--- src/rtl/ola_synth.sv ---
`default_nettype none
// ============================================================================
//  Module   : ola_synth
//  Brief    : 50%-overlap overlap-add synthesis stage after the IFFT. The first
//             half of each frame is summed with the stored second half of the
//             previous frame. Define OLA_SAT_EN to saturate the sum instead of
//             letting it wrap.
//  Revision : 1.0
// ============================================================================
module ola_synth #(
    parameter int N      = 32,
    parameter int HOP    = 16,
    parameter int DATA_W = 32
) (
    input  logic              clk,
    input  logic              reset,
    input  logic              in_valid,
    input  logic [DATA_W-1:0] in_data,
    input  logic              flush,
    output logic              out_valid,
    output logic [DATA_W-1:0] out_data,
    output logic              out_sof
);

    localparam int IDX_W  = $clog2(N);
    localparam int TAIL_W = $clog2(HOP);

    localparam logic [0:0] ST_HEAD = 1'b0;
    localparam logic [0:0] ST_TAIL = 1'b1;

    localparam logic [IDX_W-1:0]  IDX_ZERO  = '0;
    localparam logic [IDX_W-1:0]  IDX_HEADL = IDX_W'(HOP - 1);
    localparam logic [IDX_W-1:0]  IDX_LAST  = IDX_W'(N - 1);
    localparam logic [DATA_W-1:0] DATA_MAX  = {1'b0, {(DATA_W-1){1'b1}}};
    localparam logic [DATA_W-1:0] DATA_MIN  = {1'b1, {(DATA_W-1){1'b0}}};

    logic [0:0]        state_q, state_d;
    logic [IDX_W-1:0]  idx_q, idx_d;
    logic [DATA_W-1:0] tail_q [HOP];
    logic              out_valid_q, out_valid_d;
    logic              out_sof_q, out_sof_d;
    logic [DATA_W-1:0] out_data_q, out_data_d;

    logic              tail_we;
    logic              tail_clr;
    logic [TAIL_W-1:0] tail_addr;
    logic [DATA_W-1:0] tail_rd;
    logic [DATA_W:0]   sum_full;
    logic [DATA_W-1:0] sum_red;

    // HOP == N/2 is a power of two, so the low index bits address the tail
    // both when reading (idx < HOP) and when writing (idx - HOP).
    assign tail_addr = idx_q[TAIL_W-1:0];
    assign tail_rd   = tail_q[tail_addr];
    assign sum_full  = {in_data[DATA_W-1], in_data} + {tail_rd[DATA_W-1], tail_rd};

`ifdef OLA_SAT_EN
    always_comb begin
        sum_red = sum_full[DATA_W-1:0];
        if (sum_full[DATA_W] != sum_full[DATA_W-1]) begin
            sum_red = sum_full[DATA_W] ? DATA_MIN : DATA_MAX;
        end
    end
`else
    logic unused_sat;
    assign unused_sat = ^{sum_full[DATA_W], DATA_MAX, DATA_MIN};
    assign sum_red    = sum_full[DATA_W-1:0];
`endif

    // ------------------------------------------------------------------
    // FSM: state register
    // ------------------------------------------------------------------
    always_ff @(posedge clk or negedge reset) begin
        if (!reset) begin
            state_q <= ST_HEAD;
        end else begin
            state_q <= state_d;
        end
    end

    // ------------------------------------------------------------------
    // FSM: next state
    // ------------------------------------------------------------------
    always_comb begin
        state_d = state_q;
        if (flush) begin
            state_d = ST_HEAD;
        end else if (in_valid) begin
            case (state_q)
                ST_HEAD: if (idx_q == IDX_HEADL) state_d = ST_TAIL;
                ST_TAIL: if (idx_q == IDX_LAST)  state_d = ST_HEAD;
                default: state_d = ST_HEAD;
            endcase
        end
    end

    // ------------------------------------------------------------------
    // FSM: outputs and datapath controls
    // ------------------------------------------------------------------
    always_comb begin
        idx_d       = idx_q;
        out_valid_d = 1'b0;
        out_sof_d   = 1'b0;
        out_data_d  = out_data_q;
        tail_we     = 1'b0;
        tail_clr    = 1'b0;
        if (flush) begin
            // Flush wins over a coincident sample, which is dropped.
            idx_d    = IDX_ZERO;
            tail_clr = 1'b1;
        end else if (in_valid) begin
            idx_d = idx_q + 1'b1;
            if (state_q == ST_HEAD) begin
                out_valid_d = 1'b1;
                out_data_d  = sum_red;
                out_sof_d   = (idx_q == IDX_ZERO);
            end else begin
                tail_we = 1'b1;
            end
        end
    end

    always_ff @(posedge clk or negedge reset) begin
        if (!reset) begin
            idx_q       <= '0;
            out_valid_q <= 1'b0;
            out_sof_q   <= 1'b0;
            out_data_q  <= '0;
        end else begin
            idx_q       <= idx_d;
            out_valid_q <= out_valid_d;
            out_sof_q   <= out_sof_d;
            out_data_q  <= out_data_d;
        end
    end

    always_ff @(posedge clk or negedge reset) begin
        if (!reset) begin
            for (int i = 0; i < HOP; i++) begin
                tail_q[i] <= '0;
            end
        end else if (tail_clr) begin
            for (int i = 0; i < HOP; i++) begin
                tail_q[i] <= '0;
            end
        end else if (tail_we) begin
            tail_q[tail_addr] <= in_data;
        end
    end

    assign out_valid = out_valid_q;
    assign out_sof   = out_sof_q;
    assign out_data  = out_data_q;

endmodule
`default_nettype wire

--- config.mk ---
export PLATFORM = ihp-sg13g2
export DESIGN_NAME = ola_synth
export DESIGN_NICKNAME = d
export VERILOG_FILES = /design/src/rtl/ola_synth.sv
export SDC_FILE = /design/constraint.sdc
export NUM_CORES = 1
export LEC_CHECK = 0
export ABC_AREA = 1
export BUFFER_PORTS_ARGS = -buffer_cell sg13g2_buf_2
export CELL_PAD_IN_SITES_DETAIL_PLACEMENT = 1
export CELL_PAD_IN_SITES_GLOBAL_PLACEMENT = 2
export CORE_ASPECT_RATIO = 0.7
export CORE_MARGIN = 20
export CORE_UTILIZATION = 36
export CTS_CLUSTER_DIAMETER = 30
export CTS_CLUSTER_SIZE = 5
export DETAILED_ROUTE_END_ITERATION = 10
export GPL_TIMING_DRIVEN = 0
export HOLD_SLACK_MARGIN = 0.03
export PLACE_DENSITY = 0.69
export SKIP_CTS_REPAIR_TIMING = 1
export SYNTH_ARGS = -nofsm -noshare
export SYNTH_HDL_FRONTEND = slang
export SYNTH_SLANG_ARGS = --single-unit
--- constraint.sdc ---
create_clock -name clk -period 4.02 [get_ports clk]
set_clock_uncertainty 0.2 [all_clocks]
set_input_delay 0 -clock clk [delete_from_list [all_inputs] [get_ports clk]]
set_output_delay 0 -clock clk [all_outputs]
set_load 0.02 [all_outputs]
--- ihp-sg13g2_excerpts/config.mk ---
# Some lines of ihp-sg13g2/config.mk
# The design's config.mk overrides what is set with ?=.
export DONT_USE_CELLS += \
sg13g2_lgcp_1 \
sg13g2_sighold \
sg13g2_slgcp_1 \
sg13g2_dfrbp_2
export IO_PLACER_V ?= Metal2
export IO_PLACER_H ?= Metal3
export CORE_MARGIN ?= 17.5
export PLACE_DENSITY ?= 0.65
export MIN_ROUTING_LAYER    ?= Metal2
export MAX_ROUTING_LAYER    ?= Metal5
--- ihp-sg13g2_excerpts/tech.lef ---
# Some lines of ihp-sg13g2/lef/sg13g2_tech.lef
LAYER Metal2
  TYPE ROUTING ;
  DIRECTION VERTICAL ;
  PITCH 0.48 ;
  WIDTH 0.20 ;
END Metal2
LAYER Metal3
  TYPE ROUTING ;
  DIRECTION HORIZONTAL ;
  PITCH 0.42 ;
  WIDTH 0.20 ;
END Metal3
LAYER Metal4
  TYPE ROUTING ;
  DIRECTION VERTICAL ;
  PITCH 0.48 ;
  WIDTH 0.20 ;
END Metal4
LAYER Metal5
  TYPE ROUTING ;
  DIRECTION HORIZONTAL ;
  PITCH 0.42 ;
  WIDTH 0.20 ;
END Metal5
# Some lines of ihp-sg13g2/lef/sg13g2_stdcell.lef
SITE CoreSite
  CLASS CORE ;
  SIZE 0.48 BY 3.78 ;
END CoreSite
--- ihp-sg13g2_excerpts/setRC.tcl ---
# Some lines of ihp-sg13g2/setRC.tcl
# Resistance in kohm and capacitance in pF, per um of wire. Final timing uses extracted values instead.
set_layer_rc -layer Metal2 -resistance 2.53519E-03 -capacitance 1.69121E-04
set_layer_rc -layer Metal3 -resistance 1.54329E-03 -capacitance 1.82832E-04
set_layer_rc -layer Metal4 -resistance 6.31424E-04 -capacitance 1.66454E-04
set_layer_rc -layer Metal5 -resistance 6.84051E-04 -capacitance 8.57431E-05
set_wire_rc -signal -resistance 2.07259E-03 -capacitance 1.73072E-04
set_wire_rc -clock -resistance 2.48603E-03 -capacitance 1.44812E-04
--- ihp-sg13g2_excerpts/cells.lib ---
/* Parts of the Liberty data used for synthesis and timing (excerpt, values as in the source).
   Cells: for some kinds of gate, the type with the most instances after synthesis of run 1. Some
   cells of the worst setup path after layout of run 1 are included. Delay tables are given for some
   arcs of that path. Everything else is left out. */
/* ihp-sg13g2/lib/sg13g2_stdcell_typ_1p20V_25C.lib */
library (sg13g2_stdcell_typ_1p20V_25C) {
  delay_model : table_lookup;
  capacitive_load_unit (1,pf);
  leakage_power_unit : "1pW";
  time_unit : "1ns";
  voltage_unit : "1V";
  nom_temperature : 25;
  nom_voltage : 1.2;
  operating_conditions (sg13g2_stdcell_typ_1p20V_25C) {
    process : 1;
    temperature : 25;
    voltage : 1.2;
  }
  lu_table_template (TIMING_DELAY_7x7ds1) {
    variable_1 : input_net_transition;
    variable_2 : total_output_net_capacitance;
  }
  cell (sg13g2_a22oi_1) {
    area : 10.8486;
    cell_leakage_power : 138.865;
    pin (Y) {
      direction : "output";
      function : "!((A1*A2)+(B1*B2))";
    }
    pin (A1) {
      direction : "input";
      capacitance : 0.00310361;
    }
    pin (A2) {
      direction : "input";
      capacitance : 0.00309569;
    }
    pin (B1) {
      direction : "input";
      capacitance : 0.00303787;
    }
    pin (B2) {
      direction : "input";
      capacitance : 0.00301539;
    }
  }
  cell (sg13g2_buf_1) {
    area : 7.2576;
    cell_leakage_power : 110.317;
    pin (X) {
      direction : "output";
      function : "A";
    }
    pin (A) {
      direction : "input";
      capacitance : 0.00226339;
    }
  }
  cell (sg13g2_buf_8) {
    area : 23.5872;
    pin (X) {
      direction : "output";
      function : "A";
      timing () {
        related_pin : "A";
        timing_sense : positive_unate;
        timing_type : combinational;
        cell_fall (TIMING_DELAY_7x7ds1) {
          index_1 ("0.0186, 0.0966, 0.174, 0.3294, 0.6408, 1.263, 2.5074");
          index_2 ("0.001, 0.1872, 0.312, 0.5184, 0.864, 1.44, 2.4");
          values ( \
            "0.0630408, 0.128584, 0.164302, 0.222447, 0.319423, 0.480942, 0.749679", \
            "0.100198, 0.166951, 0.202729, 0.260967, 0.357986, 0.519298, 0.787991", \
            "0.124937, 0.193854, 0.229647, 0.287936, 0.384826, 0.546217, 0.814808", \
            "0.160674, 0.234479, 0.270332, 0.328381, 0.425315, 0.58644, 0.855168", \
            "0.209615, 0.292884, 0.329405, 0.386781, 0.483137, 0.643491, 0.912004", \
            "0.270826, 0.368124, 0.405768, 0.465241, 0.5607, 0.720198, 0.98756", \
            "0.347584, 0.465706, 0.509064, 0.569767, 0.666411, 0.82741, 1.09411" \
          );
        }
      }
    }
    pin (A) {
      direction : "input";
      capacitance : 0.00856578;
    }
  }
  cell (sg13g2_dfrbpq_1) {
    area : 48.9888;
    cell_leakage_power : 510.516;
    pin (Q) {
      direction : "output";
      function : "IQ";
    }
    pin (CLK) {
      direction : "input";
      capacitance : 0.00276968;
    }
    pin (D) {
      direction : "input";
      capacitance : 0.00141962;
    }
    pin (RESET_B) {
      direction : "input";
      capacitance : 0.00508666;
    }
    ff (IQ,IQN) {
      clear : "RESET_B'";
      clocked_on : "CLK";
      next_state : "D";
    }
  }
  cell (sg13g2_nand2_1) {
    area : 7.2576;
    cell_leakage_power : 81.2456;
    pin (Y) {
      direction : "output";
      function : "!(A*B)";
    }
    pin (A) {
      direction : "input";
      capacitance : 0.00288593;
    }
    pin (B) {
      direction : "input";
      capacitance : 0.00297812;
    }
  }
  cell (sg13g2_nand2_2) {
    area : 10.8864;
    pin (Y) {
      direction : "output";
      function : "!(A*B)";
      timing () {
        related_pin : "B";
        timing_sense : negative_unate;
        timing_type : combinational;
        cell_fall (TIMING_DELAY_7x7ds1) {
          index_1 ("0.0186, 0.0966, 0.174, 0.3294, 0.6408, 1.263, 2.5074");
          index_2 ("0.001, 0.0468, 0.078, 0.1296, 0.216, 0.36, 0.6");
          values ( \
            "0.0335398, 0.133185, 0.199677, 0.309473, 0.493418, 0.799786, 1.31017", \
            "0.0573555, 0.170153, 0.237361, 0.347459, 0.53152, 0.838136, 1.34871", \
            "0.0707263, 0.201703, 0.271956, 0.383336, 0.567648, 0.874229, 1.38559", \
            "0.0874377, 0.253501, 0.332187, 0.450887, 0.638709, 0.946017, 1.45676", \
            "0.109149, 0.33448, 0.431088, 0.567201, 0.771483, 1.08904, 1.60204", \
            "0.141235, 0.454795, 0.580609, 0.752435, 0.993675, 1.34648, 1.8855", \
            "0.190172, 0.620193, 0.797667, 1.02807, 1.33693, 1.76615, 2.37824" \
          );
        }
      }
    }
    pin (A) {
      direction : "input";
      capacitance : 0.00559162;
    }
    pin (B) {
      direction : "input";
      capacitance : 0.00571313;
    }
  }
  cell (sg13g2_nor2_1) {
    area : 7.2576;
    pin (Y) {
      direction : "output";
      function : "!(A+B)";
      timing () {
        related_pin : "B";
        timing_sense : negative_unate;
        timing_type : combinational;
        cell_rise (TIMING_DELAY_7x7ds1) {
          index_1 ("0.0186, 0.0966, 0.174, 0.3294, 0.6408, 1.263, 2.5074");
          index_2 ("0.001, 0.0234, 0.039, 0.0648, 0.108, 0.18, 0.3");
          values ( \
            "0.0354437, 0.167884, 0.257977, 0.406183, 0.654438, 1.06774, 1.75696", \
            "0.0583183, 0.203188, 0.293381, 0.442158, 0.690831, 1.10461, 1.79402", \
            "0.0706742, 0.236449, 0.327929, 0.476635, 0.725244, 1.14, 1.82824", \
            "0.0875366, 0.294866, 0.395804, 0.54924, 0.798443, 1.21217, 1.90141", \
            "0.110238, 0.382659, 0.507416, 0.682432, 0.944948, 1.36212, 2.05097", \
            "0.139966, 0.503209, 0.664244, 0.885028, 1.19355, 1.64636, 2.34522", \
            "0.178398, 0.659607, 0.878351, 1.16965, 1.5666, 2.11326, 2.89652" \
          );
        }
      }
    }
    pin (A) {
      direction : "input";
      capacitance : 0.00304068;
    }
    pin (B) {
      direction : "input";
      capacitance : 0.00291906;
    }
  }
  cell (sg13g2_o21ai_1) {
    area : 9.072;
    cell_leakage_power : 126.64;
    pin (Y) {
      direction : "output";
      function : "!((A1+A2)*B1)";
    }
    pin (A1) {
      direction : "input";
      capacitance : 0.00337155;
    }
    pin (A2) {
      direction : "input";
      capacitance : 0.0033406;
    }
    pin (B1) {
      direction : "input";
      capacitance : 0.00320963;
    }
  }
}
Word level (Yosys, flattened, before mapping)

Index checks and enable logic that the tools add are counted.

$add $sub $neg: 2
Order comparisons: 2
Eq/ne operators: 2
Muxes and demuxes: 25
Bitwise logic cells: 3
Reduce and logical (&&, ||, !) cells: 5

Operator list:

| cell                  | number |
|---|---|
| $mux W512             | 2 |
| $bwmux W512           | 1 |
| $bmux W32 S4          | 1 |
| $demux W32 S4         | 1 |
| $mux W32              | 3 |
| $add A32 B32 Y32      | 1 |
| $mux W1               | 14 |
| $mux W5               | 2 |
| $add A5 B1 Y5 const B | 1 |
| $eq A5 B4 Y1 const B  | 1 |
| $eq A5 B5 Y1 const B  | 1 |
| $ge A5 B5 Y1 const B  | 1 |
| $logic_not A5 Y1      | 1 |
| $lt A5 B1 Y1 const B  | 1 |
| $not A4 Y5            | 1 |
| $reduce_bool A2 Y1    | 2 |
| $reduce_and A3 Y1     | 1 |
| $not A1 Y1            | 2 |
| $pmux W1 S2           | 1 |
| $logic_and A1 B1 Y1   | 1 |

Register bits: 552
Bits of input ports: 36
Output and inout bits: 34
Logic and storage cells: 60

Longest topological paths before layout

Gate-level depths: netlist of run 1.

Word-level depth: 8
Mapped depth: 45
Mapped depth without buffers: 43

Worst setup path after synthesis of run 1

No wires, ideal clock.

Path type: flip-flop to flip-flop
Start point: register idx_q[1]
End point: register out_data_q[30], in the netlist out_data[30]
Arrival: 2.538 ns
Required time: 3.703 ns
Path slack: 1.165 ns
Stages on the path, launching flop included: 41
Path buffers: 5
Path through: dfrbpq_1 > buf_16 > buf_16 > nand2_2 > inv_4 > buf_16 > buf_16 > buf_16 > a22oi_1 > a21oi_1 > or4_2 > nand2b_2 > nand2_1 > nor2_1 > nand2_2 > nand2_2 > nand3_1 > nand2_1 > (+5 left out) > nand2_2 > nand2_2 > nand2_1 > nand2_2 > nand2_2 > nand2_2 > nand2_1 > nand2_2 > nand2_2 > nand2_2 > nand2_2 > nand2_1 > nand2_2 > nand2b_2 > nand2_2 > nand3_1 > nand3_1 > nand2_2

Word-level cells in the longest chain between the ends: 5

RTL lines:

| element                                     | line | source |
|---|---|---|
| start, declared                             | 38   | `logic [IDX_W-1:0] idx_q, idx_d;` |
| start signal, assigned                      | 130  | `idx_q <= idx_d;` |
| $not A4 Y5 (implied by the code)            | 54   | `assign tail_rd = tail_q[tail_addr];` |
| $bmux W32 S4                                | 54   |  |
| $mux W32 (implied by the code) (2 in a row) | 54   |  |
| $add A32 B32 Y32                            | 55   | `assign sum_full = {in_data[DATA_W-1], in_data} + {tail_rd[DATA_W-1], tail_rd};` |
| end signal, assigned                        | 133  | `out_data_q <= out_data_d;` |
| end, declared                               | 42   | `logic [DATA_W-1:0] out_data_q, out_data_d;` |

Every way passes these cells. The select of a mux whose other input is x is not followed.
A chain may end at the register's enable or synchronous reset.

Final worst setup path of run 1

Same ends and word-level chain as after synthesis.

Use of the excerpt's cells after synthesis of run 1

Cells by type:

| cell type                     | number | area (µm²) |
|---|---|---|
| dfrbpq_1                      | 552    | 27041.8 |
| nand2_1                       | 542    | 3933.6 |
| o21ai_1                       | 526    | 4771.9 |
| a22oi_1                       | 234    | 2538.6 |
| buf_1                         | 164    | 1190.2 |
| nor2_1                        | 107    | 776.6 |
| nand2_2                       | 86     | 936.2 |
| buf_8                         | 20     | 471.7 |
| types not in the excerpt (20) | 681    | 7072.5 |
| total                         | 2912   | 48733.2 |

Worst setup path after layout of run 1, arc by arc

Extracted parasitics: loads include the wires, and delays are computed at the effective capacitance, not at the whole load.

Path type: flip-flop to flip-flop
Clock arrival at the launching flip-flop: 0.4051 ns

Arc by arc:

| cell type      | timing arc | edges        | wire delay to the input (ns) | slew at the input (ns) | load capacitance (pF) | cell delay (ns) |
|---|---|---|---|---|---|---|
| dfrbpq_2       | CLK -> Q   | rise -> fall | 0.0000                       | 0.0205                 | 0.0173                | 0.1898 |
| buf_16         | A -> X     | fall -> fall | 0.0001                       | 0.0392                 | 0.0452                | 0.0807 |
| buf_16         | A -> X     | fall -> fall | 0.0008                       | 0.0247                 | 0.0206                | 0.0695 |
| buf_8          | A -> X     | fall -> fall | 0.0001                       | 0.0200                 | 0.0483                | 0.0802 |
| nand2_2        | B -> Y     | fall -> rise | 0.0005                       | 0.0324                 | 0.0173                | 0.0534 |
| inv_4          | A -> Y     | rise -> fall | 0.0001                       | 0.0486                 | 0.0402                | 0.0499 |
| buf_16         | A -> X     | fall -> fall | 0.0016                       | 0.0418                 | 0.0429                | 0.0814 |
| buf_16         | A -> X     | fall -> fall | 0.0006                       | 0.0244                 | 0.0776                | 0.0785 |
| buf_16         | A -> X     | fall -> fall | 0.0041                       | 0.0303                 | 0.0445                | 0.0762 |
| buf_16         | A -> X     | fall -> fall | 0.0006                       | 0.0242                 | 0.0813                | 0.0793 |
| buf_16         | A -> X     | fall -> fall | 0.0030                       | 0.0307                 | 0.0384                | 0.0753 |
| buf_16         | A -> X     | fall -> fall | 0.0013                       | 0.0233                 | 0.0735                | 0.0775 |
| (+19 left out) | -          | -            | -                            | -                      | -                     | - |
| buf_16         | A -> X     | fall -> fall | 0.0008                       | 0.0236                 | 0.0522                | 0.0743 |
| a22oi_1        | B1 -> Y    | fall -> rise | 0.0011                       | 0.0253                 | 0.0056                | 0.0869 |
| a21oi_1        | A2 -> Y    | rise -> fall | 0.0001                       | 0.0854                 | 0.0040                | 0.0820 |
| or4_2          | A -> X     | fall -> fall | 0.0000                       | 0.0857                 | 0.0290                | 0.3180 |
| nand2_2        | A -> Y     | fall -> rise | 0.0013                       | 0.0963                 | 0.0117                | 0.0599 |
| inv_1          | A -> Y     | rise -> fall | 0.0001                       | 0.0464                 | 0.0114                | 0.0553 |
| nor2_1         | B -> Y     | fall -> rise | 0.0001                       | 0.0451                 | 0.0076                | 0.0832 |
| nand2_2        | B -> Y     | rise -> fall | 0.0000                       | 0.0813                 | 0.0124                | 0.0801 |
| nand2_1        | A -> Y     | fall -> rise | 0.0002                       | 0.0525                 | 0.0096                | 0.0600 |
| nand2_1        | A -> Y     | rise -> fall | 0.0002                       | 0.0577                 | 0.0060                | 0.0647 |
| nand3_1        | A -> Y     | fall -> rise | 0.0001                       | 0.0510                 | 0.0094                | 0.0622 |
| nand2_2        | A -> Y     | rise -> fall | 0.0001                       | 0.1062                 | 0.0023                | 0.0536 |

Arrival: 3.9924 ns
Required time: 4.1075 ns
Path slack: 0.1150 ns

==> results of run 1 <==
## sequential cells by signal, summed over array words and instances, names as in the netlist
signal and flops:
out_sof 1, tail_q 512, out_valid 1, idx_q 5
state_q 1, out_data 32
## synthesized netlist by cell type, drive strengths merged
master	number
nor2	146
nand2	628
inv	166
xor2	22
nand3	58
or4	26
a21oi	191
a22oi	234
nand2b	89
and2	1
dfrbpq	552
xnor2	7
nor2b	3
nor3	5
o21ai	526
buf	258
## layout make-up
class / count / area (sq um)
fill: 8490 / 66900
sequential: 552 / 27000
multi-input combinational: 1936 / 17500
clock buffer: 230 / 9980
timing repair buffer: 470 / 6110
buffer: 256 / 3760
inverter: 166 / 998
clock inverter: 80 / 481
## logic make-up after synthesis
| logic type | Yosys count |
|---|---|
| compound gates | 951 |
| xor+xnor | 29 |
| buf+inv | 424 |
| flops | 552 |
| simple gates | 956 |
## worst min-delay path, cell delays in order
cell and delay (ns):
buf_2 0.10, buf_1 0.22, buf_1 0.18
## how the worst min path moves through the flow
stage | end | slack, ns
detailed placement | out_sof | 0.05
finish | tail_q[481] | 0.02
global placement | out_valid | 0.04
floorplan | idx_q[0] | -0.10
CTS | idx_q[2] | -0.43
global route | tail_q[385] | 0.03
## routing by layer
layer	part of all wire, %	vias to the layer above
Metal1	-	11797
Metal2	47	12449
Metal3	50	544
Metal4	2.6	29
Metal5	0.49	-
## per-stage QoR
step	cell area, sq um	hold WS (ns)
detailed placement	51700	0.0457
global placement	49400	0.0434
floorplan	48700	-0.103
CTS	62100	-0.432
global route	65900	0.0307
finish	65900	0.0208
## power breakdown
group / internal [mW] / switching [mW]
sequential: 7.67 / 0.0597
clock: 7.98 / 2.78
combinational: 0.592 / 0.868
==> reports/metrics.yaml, run 1 <==
fp-row-count: 80
io_pins: 70
clk_path_buf_depth: 4
die_y_um: 348
fin_crit_ns: 3.90
grtUsageTotal_pct: 12.5
numClockSinks: 552
status: "finished with violations"
crit_path_end: "out_data[30]"
overflow: 0
grt_pass1_wl_um: 230000
crit_buf_inv: 31
hold_path.class: "in -> async"
dpl_worst_slack_ns: -3.65
layout-drive-gt1-share_pct: 19.2
clk_pin_slew_worst_paths_ns: 0.02
yosys.area.top_type: "dfrbpq_1"
worstReg2RegStart: "idx_q[1]"
synth_area_leaders: "dfrbpq_1 (55%), o21ai_1 (9.8%), nand2_1 (8.1%), a22oi_1 (5.2%), a21oi_1 (3.5%)"
start_kind: "register"
gp_congestion: 0.454
required_ns: 4.11
syn_avg_cell_area_sq_um: 16.7
h-tree-depth: 5
taps: 0
ys_ff_latch: 552
drt_iter0_drc: 1147
wl_metal4_um: 4360
drv_cap: 0
grt_antenna_before_repair: 0
vias: 24819
cts_tree: "built"
yosysSeqAreaShare_pct: 55.5
globalRoutemetal2Util_pct: 26.6
p_leak_nw: 4470
wl_metal3_um: 83600
ys_warn_count: 1
cp_max_fo: 8
synthSimpleGateAreaFrac_pct: 16.2
drv_fanout: 1
yosysTopAreaCellShare_pct: 55.5
area_growth_pct: 35.1
layout.cells.most_common: "dfrbpq_1"
placed_cells: 3298
nets: 3623
cp.depth: 42
utilization_pct: 49.6
ir_drop_uv: 11300
drt_wl_total_um: 166000
dp_hpwl_um: 125000
crit_top_cell: "buf_16"
synth_compound_area_share_pct: 18.6
cp_slowest_cell: "or4_2"
syn_nets: 2948
wl_metal2_um: 77600
drt-pass1-iter-count: 4
fmax_mhz: 256
cpPeakStageDelay_ns: 0.32
n_antenna_cell: 0
fin_cells: 3690
vias_per_cell: 6.73
syn-instance-count: 2912
maxSlewViolCount: 0
grt_busiest_layer: "Metal2"
critPathCaptureType: "register"
clk_latency_ns: 0.41
metal4_usage_pct: 0.321
start_util_pct: 36.7
tightest_slew_ns: 0.480
die-area_sq_um: 167000
portBuffers: 68
antenna_left: 0
cts_inserted_buffers: 205
yosys.area_share.xor_xnor_pct: 0.864
hold_viol_final: 0
violations: "fanout limit"
report.power.total_mw: 20.0
grt_pass1_vias: 25972
critPathLaunch: "idx_q[1]"
synth_mux_area_share_pct: 0
synth_comb_area_leader: "compound AO/OA/AOI/OAI gates"
fp.dieW_um: 480
cellPowerDensity_nw_per_um2: 303
syn_area_sq_um: 48700
ys_types: 28
core_sq_um: 133000
reg2regPathDepth: 42
relSlewSlack_pct: 80.9
cts_root_buf: "buf_16"
finalSetupViolations: 0
grt_max_degree: 17
rrSetupSlack_ns: 0.12
rr_endpoint: "out_data[30]"
drcViolationCount: 0
use_metal3_pct: 23.2
grt_setup_unrepaired: "true"
fin_setup_tns_ns: 0
wire_per_inst_um: 45.1
critPathTopFamily: "buffers and inverters"
critical_path_class: "reg -> reg"
layout_common_cells: "dfrbpq_1 (550), nand2_1 (533), o21ai_1 (526), buf_1 (403), buf_16 (283)"
post-route-period-util_pct: 97.1
arrival_ns: 3.99
layout_setup_ws_ns: 0.115
Power figures use the tool's default switching activity.
==> inputs of run 2 (changes only) <==
==> constraint.sdc (replaced) <==
create_clock -name clk -period 4.02 [get_ports clk]
set_clock_uncertainty 0.2 [all_clocks]
set_input_delay 0.201 -clock clk [delete_from_list [all_inputs] [get_ports clk]]
set_output_delay 0.201 -clock clk [all_outputs]
set_load 0.02 [all_outputs]
==> run 2 against run 1 <==
The flow still finishes with violations (fanout limit); non-clock buffer count fell by 21; routed wire length fell by 0.16%; first-iteration DRC count rose by 7.8%; largest power group unchanged.
==> reports/metrics.yaml, run 2 (synthesized netlist as in run 1, its figures left out) <==
status: "finished with violations"
violations: "fanout limit"
intPower_mw: 16.2  # about the same
min-delay-start: "tail_q[81]"
required_ns: 4.11  # about the same
dp_hpwl_um: 125000  # unchanged
drv_cap: 0  # unchanged
overflow: 0  # unchanged
wl_metal4_um: 4330  # -0.80%
start_kind: "register"
drt_wl_total_um: 166000  # -0.16%
reg2regPathDepth: 42  # unchanged
largest_reg_flops: 512  # unchanged
clk_pin_slew_worst_paths_ns: 0.02  # about the same
cts_tree: "built"
ir_drop_uv: 11200  # -0.29%
layout.cells.most_common: "dfrbpq_1"
grtUsageTotal_pct: 12.5  # unchanged
cpPeakStageDelay_ns: 0.32  # about the same
gp_congestion: 0.454  # unchanged
start_util_pct: 36.7  # unchanged
p_leak_nw: 4490  # +0.38%
fillCellCount: 8504  # +0.16%
fin_crit_ns: 3.92  # +0.0154 ns
drt-pass1-iter-count: 4  # unchanged
cts_inserted_buffers: 205  # unchanged
wire_per_inst_um: 45.3  # +0.41%
hold_path.class: "reg -> reg"
clkPwrFrac_pct: 54.0  # about the same
cp_max_fo: 8  # unchanged
utilization_pct: 49.3  # -0.26 points
post-route-period-util_pct: 97.5  # +0.38 points
clk_latency_ns: 0.41  # about the same
tightest_slew_ns: 0.440  # -0.0397 ns
clk_path_buf_depth: 4  # unchanged
fp.dieW_um: 480  # unchanged
rr_endpoint: "out_data[30]"
grt_max_degree: 17  # unchanged
rrSetupSlack_ns: 0.1  # -0.02 ns
drv_fanout: 1  # unchanged
numClockSinks: 552  # unchanged
crit_top_cell: "buf_16"
taps: 0  # unchanged
regMostFlops: "tail_q"
worstReg2RegStart: "idx_q[1]"
grt_antenna_before_repair: 0  # unchanged
hold_viol_final: 0  # unchanged
cts_root_buf: "buf_16"
wl_metal3_um: 83500  # -0.13%
critical_path_class: "reg -> reg"
seqPwrFrac_pct: 38.8  # about the same
area_growth_pct: 34.4
cp_slowest_cell: "or4_2"
grt_pass1_vias: 25972  # unchanged
vias_per_cell: 6.74  # +0.22%
whs_endpoint: "tail_q[81]"
grt_pass1_wl_um: 230000  # unchanged
finalSetupViolations: 0  # unchanged
die_y_um: 348  # unchanged
portBuffers: 68  # unchanged
antenna_left: 0  # unchanged
layout_common_cells: "dfrbpq_1 (550), nand2_1 (533), o21ai_1 (526), buf_1 (403), buf_16 (283)"
h-tree-depth: 5  # unchanged
fin_hold_ws_ns: 0.0863  # +0.0655 ns
grt_setup_unrepaired: "true"
maxSlewViolCount: 0  # unchanged
holdPathStages: 2
p_switching_mw: 3.71  # about the same
die-area_sq_um: 167000  # unchanged
multi_input_area_sq_um: 17500  # unchanged
vias: 24733  # -0.35%
fp-row-count: 80  # unchanged
relSlewSlack_pct: 82.4  # +1.6 points
layout-drive-gt1-share_pct: 19.4  # +0.11 points
core_sq_um: 133000  # unchanged
arrival_ns: 4.01  # +0.02 ns
wl_metal2_um: 77500  # -0.17%
combPwrFrac_pct: 7.2  # about the same
swShare_pct: 18.6  # about the same
regArea_sq_um: 27000  # unchanged
n_antenna_cell: 0  # unchanged
cellPowerDensity_nw_per_um2: 304  # +0.45%
io_pins: 70  # unchanged
highest_layer: "Metal5"
critPathCaptureType: "register"
fmax_mhz: 255  # -0.39%
drt_iter0_drc: 1237  # +7.8%
drcViolationCount: 0  # unchanged
nets: 3602  # -0.58%
-- run 2: cell types whose count changed in the layout (fill, tap and decap cells not counted) --
| cell | delta |
|---|---|
| dlygate4sd3_1 | -21 |
-- run 2: critical path, delay by kind of cell (launching register included) --
family                 cells  cell delay, ns
and+or+nand+nor            9            0.83
AOI/OAI and AO/OA          2            0.17
DFF                        1            0.19
buffers and inverters     31            2.38
-- run 2: layer usage --
metal / vias to the layer above / GRT usage, %
Metal5: - / 0.172
Metal2: 12451 / 26.6
Metal4: 27 / 0.321
Metal1: 11751 / -
Metal3: 504 / 23.2
-- run 2: layout make-up --
cell class	count	share of cell area, %
inverters	166	1.52
plain buffers	256	5.74
clock buffers	230	15.2
multi-input cells	1936	26.7
clock inverters	80	0.734
flip-flops and latches	552	41.3
repair buffers	449	8.79
-- run 2: power groups by stage --
| stage | combinational (mW) | sequential [mW] | clock (mW) |
|---|---|---|---|
| floorplan | 0.593 | 7.82 | 0 |
| global placement | 1.10 | 7.93 | 0 |
| detailed placement | 1.22 | 7.78 | 0 |
| CTS | 1.22 | 7.73 | 10.7 |
| global route | 1.55 | 7.74 | 11.0 |
| finish | 1.44 | 7.73 | 10.8 |
-- run 2: how the worst max path moves through the flow --
stage / start / to
floorplan: idx_q[1] / out_data[30]
global placement: reset / out_data[6]
detailed placement: idx_q[0] / tail_q[228]
CTS: idx_q[0] / tail_q[228]
global route: idx_q[1] / out_data[30]
finish: idx_q[1] / out_data[30]
-- run 2: metrics by stage --
step / cell area, sq um / TNS, ns / instances / setup WS, ns / power (mW)
3_3_place_gp: 49400 / -1831.75 / 2980 / -3.83 / 9.03
6_report: 65500 / 0 / 3669 / 0.0996 / 19.9
2_1_floorplan: 48700 / 0 / 2912 / 1.16 / 8.41
3_5_place_dp: 51700 / -915.58 / 3298 / -3.65 / 8.99
4_1_cts: 62100 / -930.33 / 3608 / -3.68 / 19.7
5_1_grt: 65500 / -0.278 / 3669 / -0.122 / 20.3
